[src/rtl/lcd1602_sequencer.sv]
// lcd1602_sequencer: power-on init, cursor tracking and byte handshake in front of
// a 4-bit LCD1602 driver, plus the driver's delay-checkpoint flag vector.
module lcd1602_sequencer #(
  parameter int NFLAGS       = 7,
  parameter int TMO_CYC      = 4096,
  parameter int COLS         = 16,
  parameter int PWR_CYC      = 300000,
  parameter int INIT0_SETTLE = 82000,
  parameter int INIT1_SETTLE = 2000,
  parameter int SHORT_SETTLE = 840,
  parameter int LONG_SETTLE  = 32800
) (
  input  logic            clk,
  input  logic            rst,
  input  logic            wr_valid_i,
  output logic            wr_ready_o,
  input  logic [7:0]      wr_data_i,
  input  logic            wr_is_cmd_i,
  input  logic            drv_rdy_i,
  input  logic            drv_count_i,
  output logic            drv_enable_o,
  output logic            drv_is_data_o,
  output logic [7:0]      drv_data_o,
  output logic [NFLAGS:0] drv_flags_o,
  output logic            init_done_o,
  output logic            busy_o,
  output logic            err_o
);
  localparam int TW = $clog2(TMO_CYC + 2);
  localparam logic [18:0] CNT_MAX = '1;

  typedef enum logic [2:0] {PWR_WAIT, INIT_ISSUE, IDLE, ISSUE, XFER, SETTLE, WRAP} state_e;
  typedef enum logic [1:0] {SRC_INIT, SRC_USER, SRC_WRAP} src_e;

  state_e      state_q, state_d;
  src_e        src_q, src_d;
  logic [2:0]  romIdx_q, romIdx_d;
  logic [7:0]  byte_q, byte_d;
  logic        rs_q, rs_d;
  logic        seenBusy_q, seenBusy_d;
  logic [TW-1:0] tmo_q, tmo_d;
  logic [18:0] wait_q, wait_d;
  logic [18:0] cnt_q, cnt_d;
  logic [4:0]  col_q, col_d, colInc;
  logic        line_q, line_d;
  logic        drvEnable_q, drvEnable_d;
  logic        drvIsData_q, drvIsData_d;
  logic [7:0]  drvData_q, drvData_d;
  logic        wrReady_q, wrReady_d;
  logic        busy_q, busy_d;
  logic        initDone_q, initDone_d;
  logic        err_q, err_d;
  logic        isHomeCmd;
  logic [18:0] settleLen;

  function automatic logic [7:0] romByte(input logic [2:0] idx);
    case (idx)
      3'd0:    romByte = 8'h33;
      3'd1:    romByte = 8'h32;
      3'd2:    romByte = 8'h28;
      3'd3:    romByte = 8'h0C;
      3'd4:    romByte = 8'h06;
      default: romByte = 8'h01;
    endcase
  endfunction

  function automatic logic [18:0] romSettle(input logic [2:0] idx);
    case (idx)
      3'd0:    romSettle = 19'(INIT0_SETTLE);
      3'd1:    romSettle = 19'(INIT1_SETTLE);
      3'd5:    romSettle = 19'(LONG_SETTLE);
      default: romSettle = 19'(SHORT_SETTLE);
    endcase
  endfunction

  // Thresholds are in 50 ns clock cycles; bit 7 is unused by the driver.
  always_comb begin
    drv_flags_o    = '0;
    drv_flags_o[6] = cnt_q >= 19'd1;
    drv_flags_o[5] = cnt_q >= 19'd5;
    drv_flags_o[4] = cnt_q >= 19'd840;
    drv_flags_o[3] = cnt_q >= 19'd2000;
    drv_flags_o[2] = cnt_q >= 19'd32800;
    drv_flags_o[1] = cnt_q >= 19'd82000;
    drv_flags_o[0] = cnt_q >= 19'd300000;
  end

  always_comb begin
    state_d     = state_q;
    src_d       = src_q;
    romIdx_d    = romIdx_q;
    byte_d      = byte_q;
    rs_d        = rs_q;
    seenBusy_d  = seenBusy_q;
    tmo_d       = tmo_q;
    wait_d      = wait_q;
    col_d       = col_q;
    line_d      = line_q;
    drvEnable_d = drvEnable_q;
    drvIsData_d = drvIsData_q;
    drvData_d   = drvData_q;
    initDone_d  = initDone_q;
    err_d       = err_q;
    colInc      = col_q + 5'd1;
    isHomeCmd   = !rs_q && (byte_q == 8'h01 || byte_q == 8'h02);
    cnt_d       = drv_count_i ? 19'd0 : ((cnt_q == CNT_MAX) ? cnt_q : cnt_q + 19'd1);

    if (src_q == SRC_INIT)  settleLen = romSettle(romIdx_q);
    else if (isHomeCmd)     settleLen = 19'(LONG_SETTLE);
    else                    settleLen = 19'(SHORT_SETTLE);

    case (state_q)
      PWR_WAIT: begin
        if (wait_q == 19'd0) state_d = INIT_ISSUE;
        else                 wait_d  = wait_q - 19'd1;
      end
      INIT_ISSUE: begin
        byte_d  = romByte(romIdx_q);
        rs_d    = 1'b0;
        src_d   = SRC_INIT;
        state_d = ISSUE;
      end
      IDLE: begin
        if (wr_valid_i && wrReady_q) begin
          byte_d  = wr_data_i;
          rs_d    = !wr_is_cmd_i;
          src_d   = SRC_USER;
          state_d = ISSUE;
        end
      end
      ISSUE: begin
        drvEnable_d = 1'b1;
        drvData_d   = byte_q;
        drvIsData_d = rs_q;
        seenBusy_d  = 1'b0;
        tmo_d       = '0;
        state_d     = XFER;
      end
      // The driver must first go busy, then come back ready; each edge restarts the timeout.
      XFER: begin
        if (!seenBusy_q && !drv_rdy_i) begin
          seenBusy_d = 1'b1;
          tmo_d      = '0;
        end else if (seenBusy_q && drv_rdy_i) begin
          drvEnable_d = 1'b0;
          wait_d      = settleLen;
          state_d     = SETTLE;
        end else if (tmo_q == TW'(TMO_CYC)) begin
          err_d       = 1'b1;
          drvEnable_d = 1'b0;
          state_d     = IDLE;
        end else begin
          tmo_d = tmo_q + 1'b1;
        end
      end
      SETTLE: begin
        if (wait_q != 19'd0) begin
          wait_d = wait_q - 19'd1;
        end else begin
          state_d = IDLE;
          case (src_q)
            SRC_INIT: begin
              if (romIdx_q == 3'd5) initDone_d = 1'b1;
              else begin
                romIdx_d = romIdx_q + 3'd1;
                state_d  = INIT_ISSUE;
              end
            end
            SRC_USER: begin
              if (rs_q) begin
                col_d = colInc;
                if (colInc == 5'(COLS)) state_d = WRAP;
              end else if (isHomeCmd) begin
                col_d  = 5'd0;
                line_d = 1'b0;
              end else if (byte_q[7]) begin
                col_d  = {1'b0, byte_q[3:0]};
                line_d = byte_q[6];
              end
            end
            default: ;
          endcase
        end
      end
      WRAP: begin
        byte_d  = line_q ? 8'h80 : 8'hC0;
        rs_d    = 1'b0;
        line_d  = !line_q;
        col_d   = 5'd0;
        src_d   = SRC_WRAP;
        state_d = ISSUE;
      end
      default: state_d = IDLE;
    endcase

    wrReady_d = (state_d == IDLE);
    busy_d    = (state_d != IDLE);
  end

  always_ff @(posedge clk) begin
    if (rst) begin
      state_q     <= PWR_WAIT;
      src_q       <= SRC_INIT;
      romIdx_q    <= 3'd0;
      byte_q      <= 8'h00;
      rs_q        <= 1'b0;
      seenBusy_q  <= 1'b0;
      tmo_q       <= '0;
      wait_q      <= 19'(PWR_CYC);
      cnt_q       <= 19'd0;
      col_q       <= 5'd0;
      line_q      <= 1'b0;
      drvEnable_q <= 1'b0;
      drvIsData_q <= 1'b0;
      drvData_q   <= 8'h00;
      wrReady_q   <= 1'b0;
      busy_q      <= 1'b0;
      initDone_q  <= 1'b0;
      err_q       <= 1'b0;
    end else begin
      state_q     <= state_d;
      src_q       <= src_d;
      romIdx_q    <= romIdx_d;
      byte_q      <= byte_d;
      rs_q        <= rs_d;
      seenBusy_q  <= seenBusy_d;
      tmo_q       <= tmo_d;
      wait_q      <= wait_d;
      cnt_q       <= cnt_d;
      col_q       <= col_d;
      line_q      <= line_d;
      drvEnable_q <= drvEnable_d;
      drvIsData_q <= drvIsData_d;
      drvData_q   <= drvData_d;
      wrReady_q   <= wrReady_d;
      busy_q      <= busy_d;
      initDone_q  <= initDone_d;
      err_q       <= err_d;
    end
  end

  assign wr_ready_o    = wrReady_q;
  assign drv_enable_o  = drvEnable_q;
  assign drv_is_data_o = drvIsData_q;
  assign drv_data_o    = drvData_q;
  assign init_done_o   = initDone_q;
  assign busy_o        = busy_q;
  assign err_o         = err_q;
endmodule

[config.mk]
export PLATFORM = asap7
export DESIGN_NAME = lcd1602_sequencer
export DESIGN_NICKNAME = d
export VERILOG_FILES = /design/src/rtl/lcd1602_sequencer.sv
export SDC_FILE = /design/constraint.sdc
export NUM_CORES = 1
export LEC_CHECK = 0
export BUFFER_PORTS_ARGS = -buffer_cell BUFx3_ASAP7_75t_R
export CORE_ASPECT_RATIO = 1.1
export CORE_MARGIN = 1
export CORE_UTILIZATION = 50
export CORNER = BC
export CTS_CLUSTER_DIAMETER = 8
export DETAILED_ROUTE_END_ITERATION = 8
export PLACE_DENSITY = 0.72
export SETUP_SLACK_MARGIN = 5.0
export SKIP_CTS_REPAIR_TIMING = 1
export SYNTH_ARGS = -nofsm -noshare
export SYNTH_HDL_FRONTEND = slang
export SYNTH_SLANG_ARGS = --single-unit
[constraint.sdc]
# times in ps, capacitances in fF
create_clock -name clk -period 220 [get_ports clk]
set_input_delay 11 -clock clk [delete_from_list [all_inputs] [get_ports clk]]
set_output_delay 11 -clock clk [all_outputs]
set_load 5 [all_outputs]
[asap7_excerpts/config.mk]
# Excerpt of asap7/config.mk
# A value set with ?= is a default, which the design's own settings replace.
export DONT_USE_CELLS          = *x1p*_ASAP7* *xp*_ASAP7*
export DONT_USE_CELLS          += SDF* ICG*
export IO_PLACER_H             ?= M4
export IO_PLACER_V             ?= M5
export PLACE_DENSITY ?= 0.60
export MIN_ROUTING_LAYER       ?= M2
export MIN_CLK_ROUTING_LAYER   ?= M4
export MAX_ROUTING_LAYER       ?= M7
[asap7_excerpts/tech.lef]
# Excerpt of asap7/lef/asap7_tech_1x_201209.lef
LAYER M2
  TYPE ROUTING ;
  DIRECTION HORIZONTAL ;
  WIDTH 0.018 ;
  PITCH 0.045 0.036 ;
END M2
LAYER M3
  TYPE ROUTING ;
  DIRECTION VERTICAL ;
  PITCH 0.036 ;
  WIDTH 0.018 ;
END M3
LAYER M4
  TYPE ROUTING ;
  DIRECTION HORIZONTAL ;
  PITCH 0.048 ;
  WIDTH 0.024 ;
END M4
LAYER M5
  TYPE ROUTING ;
  DIRECTION VERTICAL ;
  PITCH 0.048 ;
  WIDTH 0.024 ;
END M5
LAYER M6
  TYPE ROUTING ;
  DIRECTION HORIZONTAL ;
  PITCH 0.064 ;
  WIDTH 0.032 ;
END M6
LAYER M7
  TYPE ROUTING ;
  DIRECTION VERTICAL ;
  PITCH 0.064 ;
  WIDTH 0.032 ;
  TYPE ROUTING ;
  DIRECTION VERTICAL ;
END M7
# Excerpt of asap7/lef/asap7sc7p5t_28_R_1x_220121a.lef
SITE asap7sc7p5t
  CLASS CORE ;
  SIZE 0.054 BY 0.270 ;
END asap7sc7p5t
[asap7_excerpts/setRC.tcl]
# Excerpt of asap7/setRC.tcl
# kohm/um and fF/um, for estimates until the routed wires are extracted.
set_layer_rc -layer M2 -resistance 4.62311E-02 -capacitance 1.84542E-01
set_layer_rc -layer M3 -resistance 3.63251E-02 -capacitance 1.53955E-01
set_layer_rc -layer M4 -resistance 2.03083E-02 -capacitance 1.89434E-01
set_layer_rc -layer M5 -resistance 1.93005E-02 -capacitance 1.71593E-01
set_layer_rc -layer M6 -resistance 1.18619E-02 -capacitance 1.76146E-01
set_layer_rc -layer M7 -resistance 1.25311E-02 -capacitance 1.47030E-01
set_wire_rc -signal -resistance 3.23151E-02 -capacitance 1.73323E-01
set_wire_rc -clock -resistance 5.13971E-02 -capacitance 1.44549E-01
[asap7_excerpts/cells.lib]
/* Parts of the Liberty data used for synthesis and timing (excerpt, values as in the source).
   Cells: for some kinds of gate, the type with the most total area after synthesis of run 1. It
   also covers part of the worst setup path after layout of run 1. Some of that path's arcs have
   their delay table, with only the index points near the path's slews and loads. Units and nominal
   conditions, the same in each file, are given once. Other cells, attributes and tables are
   omitted. */
/* asap7/lib/NLDM/asap7sc7p5t_AO_RVT_FF_nldm_211120.lib.gz */
library (asap7sc7p5t_AO_RVT_FF_nldm_211120) {
  delay_model : table_lookup;
  capacitive_load_unit (1,ff);
  leakage_power_unit : "1pW";
  time_unit : "1ps";
  voltage_unit : "1V";
  nom_temperature : 0;
  nom_voltage : 0.77;
  operating_conditions (PVT_0P77V_0C) {
    process : 1;
    temperature : 0;
    voltage : 0.77;
  }
  cell (AO21x1_ASAP7_75t_R) {
    area : 0.08748;
    leakage_power () {
      value : 82.0151;
    }
    pin (Y) {
      direction : output;
      function : "(A1 * A2) + (B)";
    }
    pin (A1) {
      direction : input;
      capacitance : 0.620008;
    }
    pin (A2) {
      direction : input;
      capacitance : 0.634173;
    }
    pin (B) {
      direction : input;
      capacitance : 0.634463;
    }
  }
}
/* asap7/lib/NLDM/asap7sc7p5t_INVBUF_RVT_FF_nldm_220122.lib.gz */
library (asap7sc7p5t_INVBUF_RVT_FF_nldm_211120) {
  lu_table_template (delay_template_7x7_x1) {
    variable_1 : input_net_transition;
    variable_2 : total_output_net_capacitance;
  }
  cell (BUFx3_ASAP7_75t_R) {
    area : 0.08748;
    pin (Y) {
      direction : output;
      function : "A";
      timing () {
        related_pin : "A";
        timing_sense : positive_unate;
        timing_type : combinational;
        cell_rise (delay_template_7x7_x1) {
          index_1 ("10, 20");
          index_2 ("2.88, 5.76");
          values ( \
            "14.7776, 17.6644", \
            "17.495, 20.3944" \
          );
        }
      }
    }
    pin (A) {
      direction : input;
      capacitance : 0.693513;
    }
  }
  cell (INVx1_ASAP7_75t_R) {
    area : 0.04374;
    pin (Y) {
      direction : output;
      function : "!A";
      timing () {
        related_pin : "A";
        timing_sense : negative_unate;
        timing_type : combinational;
        cell_fall (delay_template_7x7_x1) {
          index_1 ("10, 20, 40");
          index_2 ("0.72, 1.44");
          values ( \
            "5.91043, 7.93671", \
            "7.4414, 10.1602", \
            "9.35102, 13.0167" \
          );
        }
      }
    }
    pin (A) {
      direction : input;
      capacitance : 0.683716;
    }
  }
}
/* asap7/lib/NLDM/asap7sc7p5t_SIMPLE_RVT_FF_nldm_211120.lib.gz */
library (asap7sc7p5t_SIMPLE_RVT_FF_nldm_250407) {
  lu_table_template (delay_template_7x7) {
    variable_1 : input_net_transition;
    variable_2 : total_output_net_capacitance;
  }
  cell (AND3x1_ASAP7_75t_R) {
    area : 0.08748;
    cell_leakage_power : 64.4823;
    leakage_power () {
      value : 64.4823;
    }
    pin (Y) {
      direction : output;
      function : "(A * B * C)";
      timing () {
        related_pin : "A";
        timing_sense : positive_unate;
        timing_type : combinational;
        cell_rise (delay_template_7x7) {
          index_1 ("10, 20, 40");
          index_2 ("0.72, 1.44, 2.88, 5.76");
          values ( \
            "17.3127, 19.9042, 24.3472, 32.3537", \
            "19.8466, 22.4517, 26.9087, 34.9106", \
            "23.2598, 25.891, 30.4629, 38.6268" \
          );
        }
      }
    }
    pin (A) {
      direction : input;
      capacitance : 0.653322;
    }
    pin (B) {
      direction : input;
      capacitance : 0.612447;
    }
    pin (C) {
      direction : input;
      capacitance : 0.645417;
    }
  }
  cell (AND4x1_ASAP7_75t_R) {
    area : 0.10206;
    pin (Y) {
      direction : output;
      function : "(A * B * C * D)";
      timing () {
        related_pin : "A";
        timing_sense : positive_unate;
        timing_type : combinational;
        cell_rise (delay_template_7x7) {
          index_1 ("10, 20");
          index_2 ("0.72, 1.44, 2.88, 5.76");
          values ( \
            "20.1919, 23.0759, 27.9072, 36.3079", \
            "22.7831, 25.654, 30.4707, 38.8797" \
          );
        }
      }
      timing () {
        related_pin : "D";
        timing_sense : positive_unate;
        timing_type : combinational;
        cell_rise (delay_template_7x7) {
          index_1 ("10, 20");
          index_2 ("1.44, 2.88");
          values ( \
            "25.022, 29.858", \
            "26.0617, 30.894" \
          );
        }
      }
    }
    pin (A) {
      direction : input;
      capacitance : 0.65759;
    }
    pin (B) {
      direction : input;
      capacitance : 0.613859;
    }
    pin (C) {
      direction : input;
      capacitance : 0.612111;
    }
    pin (D) {
      direction : input;
      capacitance : 0.630056;
    }
  }
  cell (NAND2x1_ASAP7_75t_R) {
    area : 0.08748;
    cell_leakage_power : 73.0228;
    leakage_power () {
      value : 73.0228;
    }
    pin (Y) {
      direction : output;
      function : "(!A) + (!B)";
    }
    pin (A) {
      direction : input;
      capacitance : 1.07898;
    }
    pin (B) {
      direction : input;
      capacitance : 1.08055;
    }
  }
}
/* asap7/lib/NLDM/asap7sc7p5t_SEQ_RVT_FF_nldm_220123.lib */
library (asap7sc7p5t_SEQ_RVT_FF_nldm_220123) {
  lu_table_template (delay_template_7x7) {
    variable_1 : input_net_transition;
    variable_2 : total_output_net_capacitance;
  }
  cell (DFFHQNx1_ASAP7_75t_R) {
    area : 0.2916;
    leakage_power () {
      value : 150.698;
    }
    pin (QN) {
      direction : output;
      function : "IQN";
      timing () {
        related_pin : "CLK";
        timing_sense : non_unate;
        timing_type : rising_edge;
        cell_rise (delay_template_7x7) {
          index_1 ("20, 40");
          index_2 ("1.44, 2.88, 5.76");
          values ( \
            "41.225, 46.6707, 55.7888", \
            "44.9369, 50.3807, 59.4977" \
          );
        }
      }
    }
    pin (CLK) {
      direction : input;
      capacitance : 0.52201;
    }
    pin (D) {
      direction : input;
      capacitance : 0.62135;
    }
    ff (IQN,IQNN) {
      clocked_on : "CLK";
      next_state : "!D";
    }
  }
}
Cells and area after synthesis of run 1, for the excerpt's cell types
instances and area
  cell                           number  area (um^2)
  DFFHQNx1                       89      25.952
  AND3x1                         53      4.636
  AO21x1                         41      3.587
  NAND2x1                        37      3.237
  INVx1                          57      2.493
  AND4x1                         18      1.837
  BUFx3                          4       0.350
  types not in the excerpt (36)  289     31.245
  total                          588     73.337

Slew, load and delay along the final worst setup path of run 1
Loads are pin plus wire capacitance. Wire resistance can move a delay away from a plain table lookup.

start of the path
  path kind = register to output
  clock arrival at the launching flip-flop = 49.2 ps

arc by arc
  cell      arc        edge in and out  wire delay to the input (ps)  input transition (ps)  fanout  load (fF)  arc delay (ps)  output arrival (ps)
  DFFHQNx1  CLK -> QN  rise -> rise     0.0                           20.1                   2       1.60       41.8            91.1
  BUFx3     A -> Y     rise -> rise     0.1                           18.2                   5       3.80       17.8            108.9
  AND4x1    D -> Y     rise -> rise     0.4                           11.4                   2       1.63       25.8            135.1
  AND3x1    A -> Y     rise -> rise     0.1                           15.9                   2       1.55       21.7            157.0
  AND4x1    A -> Y     rise -> rise     0.1                           14.4                   2       1.73       25.1            182.2
  AND4x1    A -> Y     rise -> rise     0.2                           16.8                   1       0.70       21.9            204.2
  INVx1     A -> Y     rise -> fall     0.0                           10.1                   1       0.98       6.6             210.8
  BUFx3     A -> Y     fall -> fall     0.2                           7.7                    1       5.12       16.5            227.5

at the end point
  data arrival time = 228.0 ps
  required time = 209.0 ps
  path slack = -19.0 ps

==> results.md, run 1 <==
* Proportion of layout cells with a drive suffix above 1 at 40.4%
* Type of the worst min-delay path: input port to flip-flop
* Gp weighted congestion at 0.554
* R2r setup slk at 9 ps
* Worst setup margin at -19.0 ps
* Status: complete, but fails checks
* Die ar. at between 150 and 200 sq um
* Most common cell after layout, fill and taps aside: BUFx3
* Setup Skew at 4.10 ps
* Post-layout minimum cycle time at roughly 240 ps
* Failing checks: negative setup slack
* Sequential-to-total area share from yosys stat at about 35%
* Ant. Diodes at 0
* Die height at about 15 um
* Dominant cell type by area after synthesis: DFFHQNx1
* Leakage Power at 0.0658 uW
* Critical path type: flip-flop to output pin
* Syn avg cell area at 0.125 sq um
* Synth cell types at between 40 and 50
* PortBufs at 34
* Initial core utilization at between 50% and 60%
* First-pass GRT wire length at 2.30 mm
* Largest net degree at the start of global routing at 30
* Area growth syn-to-layout at 17.6%
* Worst-path clk slew at 20 ps
* Total number of vias at 5,601
* Clk buf depth at 2
* Die W at 13.5 um
* CTS H-tree lvls at 3
* Worst slew margin at about four fifths
* Count of final max-slew check failures at 0
* RSZ-0062 raised after global routing: true
* Post-DP Area at 81.8 sq um
* Finished Cell Area at 86.2 sq um
* WL per Instance at 1.83 um
* Worst EP required at about 210 ps
* Syn Inst Count at between 500 and 600
* Initial DRC Count at 83
* Endpoints failing setup at 4
* Synth top area share at between 30% and 40%
* Grt total ovfl at 0
* Core Region at 143 sq um
* Worst hold margin at 1.75 ps
* Maxcap violations at 0
* Syn_nets at 602
* Period utilisation layout at 109%
* FMAX at 4180 MHz
* Tot GR Track Use at 8.88%
* Peak VDD IR at approximately 0.0042 V
* Total routed wirelength at roughly 1.4 mm
* Core Rows at 46
* Dpl hpwl at just over 1 mm
* Fin. Hold Viols at 0
* DRT Pass-1 Iters at 4
* Worst-Skew Late Latency at 50 ps
* Clock sink count at 89
* CTS tree: built
* Yosys reg bits at between 80 and 90
* CTS Buf Count at 9
* Ys Warns at 1
* IO Pins at 36
* Nets at approximately 700
* Worst setup EP type: output pin
* Vias in the first global route at around 5,100
* Mapped Area at 73.3 sq um
* CP Launch Type: flip-flop
* Power Density at around 12,000 nW/um^2
* Ranking of synthesized cells by area: DFFHQNx1 35%, AND3x1 6.3%, AO21x1 4.9%, NAND2x1 4.4%, OA211x2 4.0%
* Worst-path fanout max at 5
* Residual DRC at 0
* Multi-input gate area at 42.5 sq um
* Most frequent cells in the layout: 99 x BUFx3, 80 x DFFHQNx1, 55 x INVx1
* Vias/cell at around 7.2
* Antenna viol nets, final at 0
* Tot Pwr at 1070 uW
* WP data arrival at roughly 230 ps
* Root buf cell: BUFx4
* FF+latch area at 26.1 sq um
* Worst Tran Pin Value at 68.6 ps
* # fillers at 731
==> layout make-up <==
class | instances | share of cell area, %
tie | 1 | 0.0507
sequential | 89 | 30.3
clock inverter | 4 | 0.372
clock buffer | 11 | 1.47
inverter | 57 | 2.93
tap | 92 | 3.11
timing repair buffer | 119 | 12.5
multi-input combinational | 407 | 49.3
==> synthesized netlist by cell type (all sizes together) <==
master / n
AND2: 34
AO33: 2
OR5: 5
OA22: 1
AO22: 2
AO21: 42
DFFHQN: 89
OA21: 22
OA33: 1
OR2: 10
NOR3: 3
OR3: 25
OA31: 1
AND4: 24
NAND3: 1
OAI22: 1
TIELO: 1
AND3: 57
INV: 57
XNOR2: 10
OAI21: 22
AOI21: 13
AO221: 8
OR4: 13
AO32: 7
XOR2: 8
NAND2: 37
BUF: 35
AND5: 7
NOR2: 25
OA211: 25
==> metrics by stage <==
step	utilization [%]	std cells	setup WS [ps]	TNS, ps
floorplan	-	588	-8.06	-8.06
global placement	57.2	737	-3.85	-9.28
detailed placement	57.2	737	-6.62	-19.4
CTS	58.4	752	-26.6	-77.6
global route	60.3	780	-26.6	-88.5
finish	60.3	780	-19.0	-53.4
==> state kept, by name (all words and copies together) (netlist names), 3 cells and up <==
signal / count
drv_data_o: 8
state_q: 3
wait_q: 19
romIdx_q: 3
cnt_q: 19
tmo_q: 13
byte_q: 8
col_q: 5
==> cells by family (layout without fill, tap and decap cells) <==
group / Yosys count / in the layout / share of synthesized area, %
simple gates: 241 / 242 / 31.1
buf+inv: 92 / 191 / 7.48
xor+xnor: 18 / 18 / 3.96
compound gates: 147 / 147 / 22.0
other cells: 1 / 1 / 0.0596
flops: 89 / 89 / 35.4
==> power by group <==
group          switching [uW]  leakage [uW]  total (uW)  internal [uW]
Clock                     214       0.00123         364            150
Sequential               5.95        0.0147         622            616
Combinational            41.6        0.0499        84.9           43.3
Total                     261        0.0658        1070            810
==> worst paths after layout <==
kind                                from                     end  depth (start not counted)
setup / recovery   cnt_q[7]$_SDFFE_PP0N_          drv_flags_o[6]                          7
hold / removal               wr_is_cmd_i       rs_q$_SDFFE_PP0P_                          5
setup reg to reg  wait_q[8]$_SDFFE_PP1P_   wr_ready_o$_SDFF_PP0_                          6
hold reg to reg   tmo_q[12]$_SDFFE_PP0P_  tmo_q[12]$_SDFFE_PP0P_                          1
==> critical path, cell delays in order (launching register included) <==
cell      delay [ps]
DFFHQNx1          42
BUFx3             18
AND4x1            26
AND3x1            22
AND4x1            25
AND4x1            22
INVx1              7
BUFx3             17
==> per-layer routing <==
metal  vias to the layer above  routed length, um  track usage, %
M1                        2278                  -               -
M2                        3024                551            19.7
M3                         258                737            18.3
M4                          41                 97            2.36
M5                           0                 42            2.79
M6                           0                  0               0
M7                           -                  0               0
No activity file was read; power rests on OpenSTA's default activity.
==> run 2, diff against run 1 <==
CORE_MARGIN = 0.75   (was 1)
==> results.md, run 2 (synthesis gave the netlist of run 1 again) <==
* Biggest regs: cnt_q (19), wait_q (19), tmo_q (13) (unchanged)
* Root buf cell: BUFx4 (unchanged)
* Type of the worst min-delay path: input port to flip-flop (unchanged)
* Worst EP required at 209 ps (about the same)
* Core Region at 143 sq um (unchanged)
* Tot GR Track Use at 9.58% (was 8.88%)
* CTS tree: built (unchanged)
* Worst-path clk slew at 21 ps (was 20 ps)
* IO Pins at 36 (unchanged)
* Wl on M2 at 549 um (was 551 um)
* Most common cell after layout, fill and taps aside: BUFx3 (unchanged)
* Period utilisation layout at 109% (about the same)
* Leakage Power at 0.0676 uW (was 0.0658 uW)
* PortBufs at 34 (unchanged)
* Dpl hpwl at 1.02 mm (was 1.03 mm)
* Grt total ovfl at 0 (unchanged)
* Critical path type: flip-flop to output pin (unchanged)
* Initial core utilization at 51.3% (unchanged)
* Worst Tran Pin Value at 78.3 ps (was 68.6 ps)
* Post-layout minimum cycle time at 239 ps (about the same)
* Worst-path fanout max at 6 (was 5)
* Endpoints failing setup at 4 (unchanged)
* Hold Path End: rs_q$_SDFFE_PP0P_ (unchanged)
* WP data arrival at 228 ps (about the same)
* Setup TNS at -55.7 ps (was -53.4 ps)
* Residual DRC at 0 (unchanged)
* Die W at 13.0 um (was 13.5 um)
* Placed insts at 744 (was 737)
* Total number of vias at 5,706 (was 5,601)
* Worst hold margin at 2.62 ps (was 1.75 ps)
* # fillers at 732 (was 731)
* R2r setup slk at 4 ps (was 9 ps)
* Power Density at 13,100 nW/um^2 (was 12,400 nW/um^2)
* Gp weighted congestion at 0.564 (was 0.554)
* Reg-to-reg endpoint: wait_q[14]$_SDFFE_PP0P_ (was wr_ready_o$_SDFF_PP0_)
* Setup Skew at 4.00 ps (was 4.10 ps)
* Antenna viol nets, final at 0 (unchanged)
* Die height at 14.2 um (was 14.7 um)
* Worst slew margin at 75.5% (was 78.6%)
* Routed wl M3 at 744 um (was 737 um)
* DR WL M4 at 95 um (was 97 um)
* Initial DRC Count at 108 (was 83)
* FMAX at 4180 MHz (about the same)
* Most frequent cells in the layout: 109 x BUFx3, 81 x DFFHQNx1, 55 x INVx1 (was 99 x BUFx3, 80 x DFFHQNx1, 55 x INVx1)
* Area growth syn-to-layout at 19.4% (was 17.6%)
* Failing checks: negative setup slack (unchanged)
* Clock sink count at 89 (unchanged)
* Ant. Diodes at 0 (unchanged)
* Maxcap violations at 0 (unchanged)
* HP Start: wr_is_cmd_i (unchanged)
* Status: complete, but fails checks (unchanged)
* Nets at 709 (was 698)
* WL per Instance at 1.80 um (was 1.83 um)
* CTS Buf Count at 9 (unchanged)
* Worst-Skew Late Latency at 50 ps (about the same)
* Proportion of layout cells with a drive suffix above 1 at 41.3% (was 40.4%)
* R2r worst-path depth at 7 (was 6)
* Core Rows at 46 (unchanged)
* Total routed wirelength at 1.42 mm (was 1.43 mm)
* Non-Filler Instances at 792 (was 780)
* First-pass GRT wire length at 2.28 mm (was 2.30 mm)
* Hold Crit Depth at 5 (unchanged)
* Count of final max-slew check failures at 0 (unchanged)
* Vias in the first global route at 5,143 (was 5,083)
* Largest net degree at the start of global routing at 25 (was 30)
* Die ar. at 185 sq um (was 199 sq um)
* RSZ-0062 raised after global routing: true (unchanged)
* Worst setup EP type: output pin (unchanged)
* Fin. Hold Viols at 0 (unchanged)
* Multi-input gate area at 42.4 sq um (was 42.5 sq um)
* FF-to-FF Start: wait_q[4]$_SDFFE_PP0P_ (was wait_q[8]$_SDFFE_PP1P_)
* CP Launch Type: flip-flop (unchanged)
* FF+latch area at 26.1 sq um (about the same)
* CTS H-tree lvls at 3 (unchanged)
* Vias/cell at 7.20 (was 7.18)
* Clk buf depth at 2 (unchanged)
* Worst setup margin at -19.4 ps (was -19.0 ps)
* DRT Pass-1 Iters at 4 (unchanged)
* Peak VDD IR at 0.00389 V (was 0.00419 V)
==> run 2: cell count changes in the layout (fill, tap and decap cells not counted) <==
cell	previous run	this run
AND5x1	6	5
AND2x2	32	30
AO21x1	39	40
BUFx3	99	109
AND3x4	3	2
BUFx2	10	12
AO21x2	3	2
INVx6	0	1
AND3x2	2	3
BUFx24	0	1
AND2x4	2	4
DFFHQNx1	80	81
DFFHQNx2	9	8
INVx3	3	2
==> run 2: where the power goes <==
part	switching, uW	internal [uW]	total (uW)
clock network	227	212	440
registers	4.81	616	621
logic	41.6	43.1	84.7
total	274	871	1150
==> run 2: per-stage QoR <==
stage	worst slack [ps]	power, uW	utilization (%)	cell area (sq um)
2_1_floorplan	-8.06	703	-	73.7
3_5_place_dp	-8.82	724	57.6	82.2
3_3_place_gp	-5.51	722	57.6	82.2
6_report	-19.4	1150	61.3	87.6
5_1_grt	-26.2	1170	61.3	87.6
4_1_cts	-26.5	1140	59.0	84.3
==> run 2: cell type report <==
cell class,count,share of cell area [%]
repair buffers,131,13.5
multi-input cells,406,48.4
inverters,57,2.88
flip-flops and latches,89,29.8
clock inverters,4,0.416
tie cells,1,0.0499
clock buffers,12,1.95
well taps,92,3.06
==> run 2: routing by layer <==
metal / share of wire [%] / up-vias / global-route usage [%]
M1: - / 2299 / -
M2: 39 / 3100 / 21.4
M3: 52 / 262 / 20.1
M4: 6.7 / 45 / 2.27
M5: 2.3 / 0 / 2.77
M6: 0 / 0 / 0
M7: 0 / - / 0
==> run 2: worst max path at each step <==
stage                            from                endpoint  slack [ps]  cells past startpoint
4_1_cts        cnt_q[12]$_SDFFE_PP0N_          drv_flags_o[6]         -27                      6
3_3_place_gp    state_q[1]$_SDFF_PP0_  tmo_q[11]$_SDFFE_PP0P_          -6                      7
2_1_floorplan   cnt_q[0]$_SDFFE_PP0N_   cnt_q[9]$_SDFFE_PP0N_          -8                      7
3_5_place_dp    state_q[1]$_SDFF_PP0_  tmo_q[11]$_SDFFE_PP0P_          -9                      7
6_report       cnt_q[13]$_SDFFE_PP0N_          drv_flags_o[6]         -19                      6
5_1_grt        cnt_q[10]$_SDFFE_PP0N_          drv_flags_o[6]         -26                      7
==> run 2: critical path: stages, from the launching register on <==
cell and delay, ps:
DFFHQNx2 52, AND4x1 27, AND3x1 26, AND4x1 27, AND4x1 23, INVx1 6
BUFx3 16
==> run 3, diff against run 2 <==
CTS_BUF_LIST = BUFx2_ASAP7_75t_R BUFx4_ASAP7_75t_R BUFx8_ASAP7_75t_R   (was unset)
MAX_ROUTING_LAYER = M5   (was unset)
==> results.md, run 3 (synthesis gave the netlist of run 1 again) <==
* Post-layout minimum cycle time at 239 ps (about the same)
* Type of the worst min-delay path: input port to flip-flop (unchanged)
* Clock sink count at 89 (unchanged)
* PortBufs at 34 (unchanged)
* Worst-Skew Late Latency at 50 ps (about the same)
* Residual DRC at 0 (unchanged)
* Largest net degree at the start of global routing at 25 (unchanged)
* Period utilisation layout at 109% (about the same)
* Root buf cell: BUFx4 (unchanged)
* Grt total ovfl at 0 (unchanged)
* Most frequent cells in the layout: 112 x BUFx3, 81 x DFFHQNx1, 56 x INVx1 (was 109 x BUFx3, 81 x DFFHQNx1, 55 x INVx1)
* CTS Buf Count at 9 (unchanged)
* Worst Tran Pin Value at 71.7 ps (was 78.3 ps)
* Critical path type: flip-flop to output pin (unchanged)
* Worst setup EP type: output pin (unchanged)
* Final core occ at 61.1% (was 61.3%)
* Peak VDD IR at 0.00342 V (was 0.00389 V)
* Area growth syn-to-layout at 19.0% (was 19.4%)
* Biggest regs: cnt_q (19), wait_q (19), tmo_q (13) (unchanged)
* Worst setup margin at -19.5 ps (was -19.4 ps)
* Worst-path clk slew at 22 ps (was 21 ps)
* Power Density at 12,200 nW/um^2 (was 13,100 nW/um^2)
* Tot GR Track Use at 12.6% (was 9.58%)
* IO Pins at 36 (unchanged)
* Status: complete, but fails checks (unchanged)
* Worst EP required at 209 ps (about the same)
* CTS tree: built (unchanged)
* Die ar. at 185 sq um (unchanged)
* FMAX at 4180 MHz (about the same)
* Ant. Diodes at 0 (unchanged)
* DRT Pass-1 Iters at 3 (was 4)
* DP Worst Slack at -8.91 ps (was -8.82 ps)
* Gp weighted congestion at 0.621 (was 0.564)
* Die height at 14.2 um (unchanged)
* Worst slew margin at 77.6% (was 75.5%)
* WL per Instance at 1.82 um (was 1.80 um)
* WP data arrival at 228 ps (about the same)
* Dpl hpwl at 1.03 mm (was 1.02 mm)
* Initial core utilization at 51.3% (unchanged)
* Worst-path fanout max at 5 (was 6)
* Endpoints failing setup at 4 (unchanged)
* M2 Track Usage GR at 21.1% (was 21.4%)
* Nets at 709 (unchanged)
* RSZ-0062 raised after global routing: true (unchanged)
* Setup Skew at 3.65 ps (was 4.00 ps)
* Total number of vias at 5,613 (was 5,706)
* Proportion of layout cells with a drive suffix above 1 at 41.0% (was 41.3%)
* First-pass GRT wire length at 2.32 mm (was 2.28 mm)
* Total routed wirelength at 1.44 mm (was 1.42 mm)
* Antenna viol nets, final at 0 (unchanged)
* Most common cell after layout, fill and taps aside: BUFx3 (unchanged)
* CP Launch Type: flip-flop (unchanged)
* Leakage Power at 0.0669 uW (was 0.0676 uW)
* Tot Pwr at 1060 uW (was 1150 uW)
* Vias in the first global route at 5,264 (was 5,143)
* Fin. Hold Viols at 0 (unchanged)
* Maxcap violations at 0 (unchanged)
* Clk buf depth at 2 (unchanged)
* CTS H-tree lvls at 3 (unchanged)
* Count of final max-slew check failures at 0 (unchanged)
* GR Util M4 at 1.87% (was 2.27%)
* Failing checks: negative setup slack (unchanged)
* Core Rows at 46 (unchanged)
* Initial DRC Count at 114 (was 108)
* Core Region at 143 sq um (unchanged)
* Gr busiest metal: M2 (unchanged)
* Vias/cell at 7.09 (was 7.20)
* Die W at 13.0 um (unchanged)
* M3 Resource Use GR at 20.8% (was 20.1%)
==> run 3: layer usage <==
metal | routed length (um) | vias to the layer above
M1 | - | 2303
M2 | 572 | 3040
M3 | 745 | 223
M4 | 85 | 47
M5 | 39 | 0
M6 | 0 | 0
M7 | 0 | -
==> run 3: path summary, 6_finish.rpt <==
| check | cells past startpoint | end | start | slack [ps] |
|---|---|---|---|---|
| setup / recovery | 6 | drv_flags_o[6] | cnt_q[14]$_SDFFE_PP0N_ | -19 |
| hold reg to reg | 1 | tmo_q[12]$_SDFFE_PP0P_ | tmo_q[12]$_SDFFE_PP0P_ | 35 |
| hold / removal | 4 | seenBusy_q$_SDFFE_PP0P_ | drv_rdy_i | 1 |
| setup reg to reg | 8 | wait_q[3]$_SDFFE_PP0P_ | wait_q[12]$_SDFFE_PP1P_ | 6 |
==> run 3: metrics by stage <==
stage                     std cells  area [sq um]  TNS, ps  hold WS (ps)
after floorplan                 588          73.7    -8.06          19.6
after global placement          744          82.2    -14.5          31.6
after detailed placement        744          82.2    -42.8          31.5
after CTS                       760          84.2    -94.7         -23.9
after global routing            792          87.3    -86.4         0.455
final                           792          87.3    -57.5          1.18
==> run 3: where the power goes <==
part           internal (uW)  switching [uW]
combinational           41.1            41.4
clock                    121             237
sequential               616            5.62
total                    778             284
==> run 3: area by class of cell <==
class	count	area [sq um]
tie	1	0.0437
multi-input combinational	407	42.4
clock buffer	9	0.919
clock inverter	7	1.05
fill	738	55.6
timing repair buffer	130	11.6
tap	92	2.68
sequential	89	26.1
inverter	57	2.51
==> run 3: critical path, stage by stage (launching register included) <==
cell	delay [ps]
DFFHQNx1	51
AND4x1	28
AND3x1	27
AND4x1	27
AND4x1	23
INVx1	6
BUFx3	16
